**config.mk**
```make
export PLATFORM = asap7
export DESIGN_NAME = serial_nibble_rx
export DESIGN_NICKNAME = d
export VERILOG_FILES = /design/src/rtl/serial_pkg.sv /design/src/rtl/serial_bit_counter.sv /design/src/rtl/serial_nibble_rx.sv
export SDC_FILE = /design/constraint.sdc
export NUM_CORES = 1
export LEC_CHECK = 0
export BUFFER_PORTS_ARGS = -buffer_cell BUFx3_ASAP7_75t_R
export CORE_MARGIN = 1.2
export CORE_UTILIZATION = 49
export CORNER = BC
export DETAILED_ROUTE_END_ITERATION = 12
export MAX_ROUTING_LAYER = M5
export PLACE_DENSITY_LB_ADDON = 0.15
export SLEW_MARGIN = 30
export SYNTH_ARGS = -nofsm -noshare
export SYNTH_HDL_FRONTEND = slang
export SYNTH_SLANG_ARGS = --single-unit
```
**constraint.sdc**
```tcl
# times in ps, capacitances in fF
create_clock -name CLK -period 110 [get_ports CLK]
set_input_delay 11 -clock CLK [delete_from_list [all_inputs] [get_ports CLK]]
set_output_delay 11 -clock CLK [all_outputs]
set_load 0.5 [all_outputs]
```
**src/rtl/serial_pkg.sv**
```systemverilog
// Shared definitions for the framed serial receiver.
// The optional parity bit is enabled with the SERIAL_RX_PARITY_EN macro.
package serial_pkg;

  // State encoding
  localparam logic [1:0] ST_IDLE   = 2'd0;
  localparam logic [1:0] ST_DATA   = 2'd1;
  localparam logic [1:0] ST_PARITY = 2'd2;
  localparam logic [1:0] ST_STOP   = 2'd3;

  typedef enum logic [1:0] {
    StIdle   = ST_IDLE,
    StData   = ST_DATA,
    StParity = ST_PARITY,
    StStop   = ST_STOP
  } rx_state_e;

  // Level of the serial line when nothing is being sent
  localparam logic LINE_IDLE = 1'b1;

  // Bits per frame: start + data + optional parity + stop
  function automatic int unsigned frame_len(input int unsigned width, input bit parity_en);
    return width + 32'd2 + (parity_en ? 32'd1 : 32'd0);
  endfunction

endpackage

```
**src/rtl/serial_bit_counter.sv**
```systemverilog
// Data-bit counter for the serial receiver: clear, enable and terminal count.
module serial_bit_counter #(
  parameter int unsigned WIDTH = 4
) (
  input  logic clk_i,
  input  logic rst_ni,
  input  logic clr_i,
  input  logic en_i,
  output logic tc_o
);

  localparam int unsigned CW = (WIDTH > 1) ? $clog2(WIDTH) : 1;

  logic [CW-1:0] cnt_q;

  // Count sampled data bits; clear wins over enable
  always_ff @(posedge clk_i or negedge rst_ni) begin
    if (!rst_ni) begin
      cnt_q <= '0;
    end else if (clr_i) begin
      cnt_q <= '0;
    end else if (en_i) begin
      cnt_q <= cnt_q + 1'b1;
    end
  end

  // High while the last data bit of the frame is being sampled
  assign tc_o = (cnt_q == CW'(WIDTH - 1));

endmodule

```
**src/rtl/serial_nibble_rx.sv**
```systemverilog
// Framed serial receiver: start bit, WIDTH data bits MSB first, optional
// parity bit, stop bit. Define SERIAL_RX_PARITY_EN to add the parity bit.
module serial_nibble_rx
  import serial_pkg::*;
#(
  parameter int unsigned WIDTH      = 4,
  parameter int unsigned PARITY_ODD = 0
) (
  input  logic             CLK,
  input  logic             RST,
  input  logic             bit_en,
  input  logic             SerialIn,
  output logic [WIDTH-1:0] data,
  output logic             valid,
  output logic             frame_err,
  output logic             par_err,
  output logic             busy
);

  // Reject unsupported configurations at elaboration
  if (WIDTH < 2 || WIDTH > 16 || PARITY_ODD > 1) begin : g_bad_cfg
    $error("serial_nibble_rx: WIDTH must be 2..16 and PARITY_ODD 0 or 1");
  end

  rx_state_e        state_q;
  logic [WIDTH-1:0] shift_q;
  logic             last_bit;

`ifdef SERIAL_RX_PARITY_EN
  logic par_bad_q;
`endif

  serial_bit_counter #(
    .WIDTH (WIDTH)
  ) u_bit_counter (
    .clk_i  (CLK),
    .rst_ni (RST),
    .clr_i  (state_q == StIdle),
    .en_i   (bit_en && (state_q == StData)),
    .tc_o   (last_bit)
  );

`ifndef SERIAL_RX_PARITY_EN
  assign par_err = 1'b0;
`endif

  // Frame FSM with shift path and registered outputs; pulses self-clear every edge
  always_ff @(posedge CLK or negedge RST) begin
    if (!RST) begin
      state_q   <= StIdle;
      shift_q   <= '0;
      data      <= '0;
      valid     <= 1'b0;
      frame_err <= 1'b0;
      busy      <= 1'b0;
`ifdef SERIAL_RX_PARITY_EN
      par_bad_q <= 1'b0;
      par_err   <= 1'b0;
`endif
    end else begin
      valid     <= 1'b0;
      frame_err <= 1'b0;
`ifdef SERIAL_RX_PARITY_EN
      par_err   <= 1'b0;
`endif
      if (bit_en) begin
        unique case (state_q)
          StIdle: begin
            if (SerialIn != LINE_IDLE) begin
              state_q <= StData;
              busy    <= 1'b1;
`ifdef SERIAL_RX_PARITY_EN
              par_bad_q <= 1'b0;
`endif
            end
          end
          StData: begin
            shift_q <= {shift_q[WIDTH-2:0], SerialIn};
            if (last_bit) begin
`ifdef SERIAL_RX_PARITY_EN
              state_q <= StParity;
`else
              state_q <= StStop;
`endif
            end
          end
`ifdef SERIAL_RX_PARITY_EN
          StParity: begin
            par_bad_q <= ((^shift_q) ^ SerialIn) != PARITY_ODD[0];
            state_q   <= StStop;
          end
`endif
          StStop: begin
            state_q <= StIdle;
            busy    <= 1'b0;
            if (SerialIn == LINE_IDLE) begin
`ifdef SERIAL_RX_PARITY_EN
              if (par_bad_q) begin
                par_err <= 1'b1;
              end else begin
                data  <= shift_q;
                valid <= 1'b1;
              end
`else
              data  <= shift_q;
              valid <= 1'b1;
`endif
            end else begin
              // A bad stop bit hides any parity mismatch
              frame_err <= 1'b1;
            end
          end
          default: begin
            state_q <= StIdle;
            busy    <= 1'b0;
          end
        endcase
      end
    end
  end

endmodule

```
=== Yosys cells after proc, flatten, opt, wreduce, memory -nomap -nowiden ===
Cells that the tools add are included.

* Register bits after elaboration: 15
* Bits of input ports: 4
* Output and inout port bits: 8
* Word-level logic and storage cells: 34

* Add/sub/neg operators: 1
* Eq/ne operators: 5
* Mux-type cells: 13
* Bitwise logic cells: 1
* Reductions and logical operators: 7

{| class="wikitable"
|+ Operator list
! operator !! number
|-
| $reduce_and 3->1 || 3
|-
| $mux 2 || 4
|-
| $mux 1 || 7
|-
| $eq 2x2->1 const B || 2
|-
| $ne 2x2->1 const B || 2
|-
| $pmux 2 s2 || 1
|-
| $add 2x1->2 const B || 1
|-
| $eq 2x1->1 const B || 1
|-
| $logic_not 2->1 || 1
|-
| $pmux 1 s2 || 1
|-
| $reduce_and 2->1 || 1
|-
| $reduce_bool 2->1 || 1
|-
| $logic_and 1x1->1 || 1
|-
| $not 1->1 || 1
|}

=== Logic depth before layout (Yosys ltp) ===
Gate-level depths: netlist of run 1.

* Depth in word-level cells: 4
* Depth in mapped cells: 4

=== Cells and area by module ===
Synthesis of run 1 repeated with hierarchy kept, for this count alone.

* Cell total of the unflattened synthesis: 70
* Area, all modules: 10.614 um2

{| class="wikitable"
|+ By module, submodules not included
! module !! times used !! cells each !! area each (um2)
|-
| serial_nibble_rx || 1 || 59 || 9.069
|-
| serial_bit_counter || 1 || 11 || 1.545
|}

=== Worst setup path before layout of run 1 ===
Ideal clock, no wire load.

* Path kind: reg2reg
* Start point: reg state_q[1]
* End point: reg data[0]
* Setup time: 15.1 ps
* Data arrival time: 107.5 ps
* Setup slack: -12.6 ps
* Cell stages (with the launch flop): 4
* Path buffers: 1
* Clock period less this slack: 122.6 ps
* Cells stage by stage: DFFASRHQNx1 -> BUFx6f -> OR4x2 -> AOI21x1

* Word-level cells in the longest chain between the ends: 2

{| class="wikitable"
|+ Ends and longest elaborated chain
! what !! RTL line !! RTL
|-
| from (decl) || serial_nibble_rx.sv:25 || <nowiki>rx_state_e state_q;</nowiki>
|-
| from (signal assigned) || serial_nibble_rx.sv:50 || <nowiki>state_q <= StIdle;</nowiki>
|-
| from (signal assigned) || serial_nibble_rx.sv:70 || <nowiki>state_q <= StData;</nowiki>
|-
| from (signal assigned) || serial_nibble_rx.sv:83 || <nowiki>state_q <= StStop;</nowiki>
|-
| $eq 2x2->1 || serial_nibble_rx.sv:67 || <nowiki>unique case (state_q)</nowiki>
|-
| $reduce_and 3->1 (no source line) || - ||
|-
| to (signal assigned) || serial_nibble_rx.sv:105 || <nowiki>data <= shift_q;</nowiki>
|-
| to (decl) || serial_nibble_rx.sv:13 || <nowiki>output logic [WIDTH-1:0] data,</nowiki>
|}

No other way between the ends.
A chain may end at the register's enable or synchronous reset.

=== Worst setup path after layout of run 1 ===
* Start point: reg state_q[0]
* End point: reg shift_q[0]

* Word-level cells in the longest chain between the ends: 2

{| class="wikitable"
|+ Ends and longest elaborated chain
! what !! RTL line !! RTL
|-
| $eq 2x1->1 || serial_nibble_rx.sv:67 ||
|-
| $reduce_and 2->1 (no source line) || - ||
|-
| to (signal assigned) || serial_nibble_rx.sv:78 || <nowiki>shift_q <= {shift_q[WIDTH-2:0], SerialIn};</nowiki>
|-
| to (decl) || serial_nibble_rx.sv:26 || <nowiki>logic [WIDTH-1:0] shift_q;</nowiki>
|}

No other way between the ends.

==> results of run 1 <==
-- routing by layer --
layer | wire length, um | global-route usage, %
M7 | 0 | -
M6 | 0 | -
M5 | 8 | 2.67
M4 | 13 | 1.93
M3 | 92 | 9.45
M2 | 68 | 10.4
-- synthesized netlist by cell type, types with 2 or more instances --
| library cell | count |
|---|---|
| DFFASRHQNx1 | 15 |
| OR4x2 | 2 |
| AOI21x1 | 10 |
| INVx1 | 13 |
| AND5x1 | 5 |
| AND4x1 | 3 |
| INVx2 | 2 |
| BUFx6f | 2 |
| OR3x1 | 2 |
| NOR2x1 | 2 |
-- state kept, by name, indices dropped and copies added, names as in the netlist --
name and count:
busy 1, data 4, frame_err 1, shift_q 4, state_q 2, u_bit_counter.cnt_q 2, valid 1
-- cells in the final DEF, fill, tap and decap left out, types with 2 or more instances in the layout --
master,Yosys,final
DFFASRHQNx1,15,15
BUFx6f,2,3
AOI21x1,10,10
INVx1,13,11
TIEHIx1,1,15
BUFx2,1,6
INVx2,2,3
OR3x2,1,2
AND5x1,5,4
BUFx3,1,27
OR4x2,2,2
AND4x1,3,3
NOR2x1,2,2
-- logic make-up (layout without fill, tap and decap cells) --
family / after synthesis / in the layout
and+or+nand+nor: 19 / 19
DFF: 15 / 15
buffers and inverters: 19 / 51
other: 2 / 16
AOI/OAI and AO/OA: 14 / 14
-- critical path: cells and delay by family, from the launching register on --
family | cells | cell delay, ps
compound gates | 1 | 11
buf+inv | 1 | 20
flops | 1 | 53
simple gates | 1 | 30
-- stage by stage --
step	setup TNS, ps	area [sq um]	setup WS, ps	hold WS (ps)	utilization [%]
4_1_cts	-220	14.8	-19.6	4.39	75.3
3_5_place_dp	-191	13.6	-17.7	15.2	69.6
5_1_grt	-276	15.1	-22.0	4.36	77.1
2_1_floorplan	-111	11.1	-12.5	-5.90	-
3_3_place_gp	-180	13.6	-16.3	15.4	69.6
6_report	-222	15.1	-19.0	4.37	77.1
-- path summary, 6_finish.rpt --
kind	startpoint	depth (start not counted)	slack, ps	endpoint
min	RST	3	4	u_bit_counter.cnt_q[1]$_DFFE_PN0P_
max in group asynchronous	RST	3	95	shift_q[1]$_DFFE_PN0P_
min reg2reg	shift_q[3]$_DFFE_PN0P_	1	41	shift_q[3]$_DFFE_PN0P_
min in group CLK	bit_en	4	6	frame_err$_DFF_PN0_
max reg2reg	state_q[0]$_DFFE_PN0P_	3	-19	shift_q[0]$_DFFE_PN0P_
max	state_q[0]$_DFFE_PN0P_	3	-19	shift_q[0]$_DFFE_PN0P_
-- timing repair --
item                                    in CTS  in global routing
setup buffers                                7                  1
pin swaps                                   12                  3
hold buffers                                 2                  0
endpoints found under the setup margin      20                 20
endpoints found under the hold margin       15                  0
resized for setup                            2                  4
-- cell type report --
class	instances	area (sq um)
clock buffer	4	0.292
fill	94	4.49
inverter	15	0.729
multi-input combinational	33	3.82
sequential	15	5.69
tap	32	0.933
tie	16	0.700
timing repair buffer	32	2.95
-- power breakdown --
group / total [mW] / switching (mW) / internal [mW]
registers: 0.381 / 0.0668 / 0.314
clock network: 0.112 / 0.0634 / 0.0485
logic: 0.465 / 0.187 / 0.278
total: 0.959 / 0.317 / 0.641
==> results.md, run 1 <==
- Status: complete, but fails checks
- Failing checks: setup timing
- Fin nets: 120
- Vias in the first global route: 709
- DIE HEIGHT: roughly 7.0 um
- Worst setup margin: -19.0 ps
- Routed Antenna Nets: 0
- F_max: 7.75 GHz
- Bufs on Longest Clock Path: 2
- DRT iter0 DRCs: 8
- Core area: a little under 20 sq um
- Minimum clock period: approximately 130 ps
- Main combinational cell family by area after synthesis: simple AND/OR/NAND/NOR gates
- Cells after DPL: 133
- Final WL: between 150 and 200 um
- Area share of fa/ha/maj cells after synthesis: 0%
- Num CTS Buffers: 3
- Final max-slew violation count: 0
- I/O Buffers: 10
- Largest net degree at the start of global routing: 16
- Overall routing resource usage: under 10%
- Mapped Avg Cell Area: about 0.15 sq um
- CTS root buffer: BUFx2
- GR Overflow Total: 0
- Worst Tran Pin Value: 46.8 ps
- # DRC: 0
- Initial core utilization: between 50% and 60%
- Rows: 16
- Ys async rst share: 100%
- Worst slew margin: 85.4%
- Ys flop type: DFFASRHQNx1
- Final cell count without fillers: 147
- Max_cap viols: 0
- Power per Cell Area: 63500 mW/mm^2
- Post-Syn Area: between 10 and 15 sq um
- Share of the synthesized area in the top cell type: 54.2%
- Boundary Pins: 12
- Nature of the critical path endpoint: flip-flop
- Final setup fails: 15
- Total power: roughly 0.96 mW
- Vias per cell: between 5 and 6
- Drt first pass iters: 2
- TritonCTS sink count: 15
- Slowest-stage cell, CP: DFFASRHQNx1
- Worst path max stage delay: around 53 ps
- Synth area leaders: DFFASRHQNx1 (54%), AOI21x1 (11%), AND5x1 (5.6%)
- Hpwl dp: 131 um
- CP startpoint kind: flip-flop
- CP max FO: 4
- Tcrit/Tclk final: 117%
- FF+latch count, synth: 15
- Via Count: 804
- Die area: between 40 and 50 sq um
- Syn Inst Count: just under 70
- Static Leak: slightly below 8 nW
- Worst-path clk slew: around 19 ps
- GPL Wtd Cong: between 0.4 and 0.5
- Share of cells above drive strength 1: between 40 and 50%
- Clock skew: around 2.2 ps
- Worst vdd ir: between 0.015 and 0.02 V
- Min-delay worst type: in2async
- WL per Instance: ~1.2 um
- CTS tree: built
- Distinct cells, synth: 23
- Compound-Gate Fraction of Synth Area: 15.3%
- First-pass GRT wire length: 310 um
- Die W: 7.03 um
- CTS HTree Levels: 1
- Critical-path cell list: BUFx3, OR3x2, AOI21x1
- RSZ-0062 raised after global routing: yes
- XOR/XNOR Fraction of Synth Area: 0%
- Sequential-to-total area share from yosys stat: between 50% and 60%
- Final hold viol count: 0
- Diode count: 0
- YS warnings: 1
- Fraction of the mapped netlist area in simple logic gates: 18.8%
- CP arrival: between 100 and 150 ps
- Worst Setup Path Type: reg2reg
- WP data required: ~130 ps
- Skew-Pair Late Insertion Delay: about 31 ps
- Area leader, netlist: DFFASRHQNx1
- Area Growth Syn to Fin: 44.1%
(Power assumes the default switching activity.)
==> run 2, diff against run 1 <==
--- a/config.mk
+++ b/config.mk
@@ -12,7 +12,8 @@
 export DETAILED_ROUTE_END_ITERATION = 12
 export MAX_ROUTING_LAYER = M5
 export PLACE_DENSITY_LB_ADDON = 0.15
-export SLEW_MARGIN = 30
+export REMOVE_ABC_BUFFERS = 1
+export SLEW_MARGIN = 10
 export SYNTH_ARGS = -nofsm -noshare
 export SYNTH_HDL_FRONTEND = slang
 export SYNTH_SLANG_ARGS = --single-unit
==> run 2 against run 1 <==
Effect of this change:
- worst hold slack got worse by 0.25 ps
- power up 0.85%
- clock skew down 0.44 ps
- via count rose by 0.50%
- routed wire length is 6.6% higher
- final cell count is 0.68% lower
- clock power barely moved
- the run still ends with setup timing unresolved
- sequential share of layout area fell by 0.85 points
- die area unchanged
==> results.md, run 2 (synthesis gave the netlist of run 1 again) <==
- M3 WL: 101 um (+9.8%)
- Filler cells: 83 (-12%)
- CP startpoint kind: flip-flop
- Min-delay worst type: in2async
- Boundary Pins: 12 (unchanged)
- CP Buf/Inv Count: 1 (unchanged)
- Via Count: 808 (+0.50%)
- Slowest-stage cell, CP: DFFASRHQNx1
- Power per Cell Area: 62600 mW/mm^2 (-1.4%)
- Final max-slew violation count: 0 (unchanged)
- Commonest non-fill, non-tap cell in the layout: BUFx3
- Worst Tran Pin Value: 47.9 ps (+1.12 ps)
- Max_cap viols: 0 (unchanged)
- DRT iter0 DRCs: 15 (+7)
- Worst Setup Path Type: reg2reg
- Vias per cell: 5.53 (+1.2%)
- Final cell count without fillers: 146 (-0.68%)
- Rows: 16 (unchanged)
- # DRC: 0 (unchanged)
- Worst vdd ir: 0.0175 V (-11%)
- Regs by FF count: data: 4 flops, shift_q: 4 flops
- WP data required: 129 ps (about the same)
- Vias in the first global route: 780 (+10%)
- Overall routing resource usage: 6.98% (+0.51 points)
- Worst slew margin: 85.0% (-0.35 points)
- Worst-path clk slew: 19 ps (about the same)
- Fin nets: 119 (-0.83%)
- DR top layer: M5
- CTS HTree Levels: 1 (unchanged)
- Largest net degree at the start of global routing: 16 (unchanged)
- Hpwl dp: 145 um (+11%)
- TritonCTS sink count: 15 (unchanged)
- GPL Wtd Cong: 0.491 (about the same)
- Static Leak: 7.91 nW (about the same)
- Diode count: 0 (unchanged)
- Area Growth Syn to Fin: 47.4%
- Share of cells above drive strength 1: 43.9% (+1.3 points)
- Clock skew: 1.78 ps (-0.436 ps)
- Tcrit/Tclk final: 117% (-0.15 points)
- WL M2: 69 um (+1.5%)
- Die area: 49.4 sq um (unchanged)
- Cells after DPL: 133 (unchanged)
- M4 WL post-DR: 14 um (+7.7%)
- CTS tree: built
- Initial core utilization: 53.5% (unchanged)
- CTS root buffer: BUFx2
- Failing checks: setup timing
- Core area: 19.6 sq um (unchanged)
- CP arrival: 148 ps (about the same)
- Most frequent cells in the layout: BUFx3 (27), DFFASRHQNx1 (15), TIEHIx1 (15), INVx1 (13), AOI21x1 (10)
- Final hold viol count: 0 (unchanged)
- Worst path max stage delay: 56 ps (+3 ps)
- Num CTS Buffers: 3 (unchanged)
- First-pass GRT wire length: 335 um (+8.1%)
- Die W: 7.03 um (unchanged)
- Bufs on Longest Clock Path: 2 (unchanged)
- Routed Antenna Nets: 0 (unchanged)
- I/O Buffers: 10 (unchanged)
- CP max FO: 6 (+2)
- Minimum clock period: 129 ps (-0.169 ps)
- WL per Instance: 1.34 um (+7.3%)
- Skew-Pair Late Insertion Delay: 32 ps (about the same)
- Worst setup margin: -18.8 ps (+0.169 ps)
- F_max: 7.76 GHz (+0.13%)
- DIE HEIGHT: 7.03 um (unchanged)
- Critical-path cell list: INVx1, OR3x2, AOI21x1
- RSZ-0062 raised after global routing: yes
- Drt first pass iters: 2 (unchanged)
- GR Overflow Total: 0 (unchanged)
- Status: complete, but fails checks
- Final Util: 78.9% (+1.8 points)
- Top cell family by delay on the critical path: flip-flops
- Final WL: 195 um (+6.6%)
- Final setup fails: 16 (+1)
- Nature of the critical path endpoint: flip-flop
[run 2: cell count changes in the layout (fill, tap and decap cells not counted), sizes merged]
cell	change
BUF	-1
[run 2: final timing paths]
kind | start | to | slack, ps | cells past startpoint
max | state_q[1]$_DFFE_PN0P_ | shift_q[2]$_DFFE_PN0P_ | -19 | 3
min | RST | u_bit_counter.cnt_q[1]$_DFFE_PN0P_ | 4 | 3
max reg2reg | state_q[1]$_DFFE_PN0P_ | shift_q[2]$_DFFE_PN0P_ | -19 | 3
min reg2reg | shift_q[3]$_DFFE_PN0P_ | shift_q[3]$_DFFE_PN0P_ | 41 | 1
max in group asynchronous | RST | shift_q[2]$_DFFE_PN0P_ | 95 | 3
min in group CLK | bit_en | frame_err$_DFF_PN0_ | 5 | 4
[run 2: per-stage QoR]
stage	worst slack (ps)	hold slack (ps)	TNS (ps)	cell area (sq um)	total power, mW
3_3_place_gp	-17.7	15.2	-200	13.6	0.761
5_1_grt	-23.4	4.31	-316	15.5	1.00
6_report	-18.8	4.13	-246	15.5	0.967
4_1_cts	-18.9	3.96	-241	15.4	0.958
3_5_place_dp	-18.4	15.2	-230	13.6	0.769
2_1_floorplan	-37.1	-5.90	-394	10.6	0.579
[run 2: report_power, final]
group / switching [mW] / internal, mW / total, mW
sequential: 0.0757 / 0.314 / 0.390
clock: 0.0648 / 0.0485 / 0.113
combinational: 0.188 / 0.275 / 0.463
total: 0.328 / 0.638 / 0.967
[run 2: area by class of cell]
cell class	instances	area (sq um)	area share (%)
multi-input cells	33	4.36	28.2
flip-flops and latches	15	5.69	36.8
tie cells	16	0.700	4.53
inverters	15	0.685	4.43
clock buffers	4	0.292	1.89
well taps	32	0.933	6.04
repair buffers	31	2.80	18.1
[run 2: metal layers]
layer	global-route usage (%)	vias up
M7	-	-
M5	2.76	0
M2	10.9	443
M3	11.1	47
M1	-	308
M4	1.43	10
M6	-	0
[run 2: timing repair]
| action | CTS | global route |
|---|---|---|
| endpoints found under the setup margin | 20 | 20 |
| hold endpoints to repair | 15 | 0 |
| hold buffers | 2 | 0 |
| cloned | 0 | 0 |
| resized for setup | 7 | 0 |
| setup buffers | 6 | 1 |
| pin swaps | 3 | 1 |
[run 2: worst reg2reg max path: stages, from the launching register on]
cell and delay (ps):
DFFASRHQNx1 56, INVx1 16, OR3x2 33, AOI21x1 12
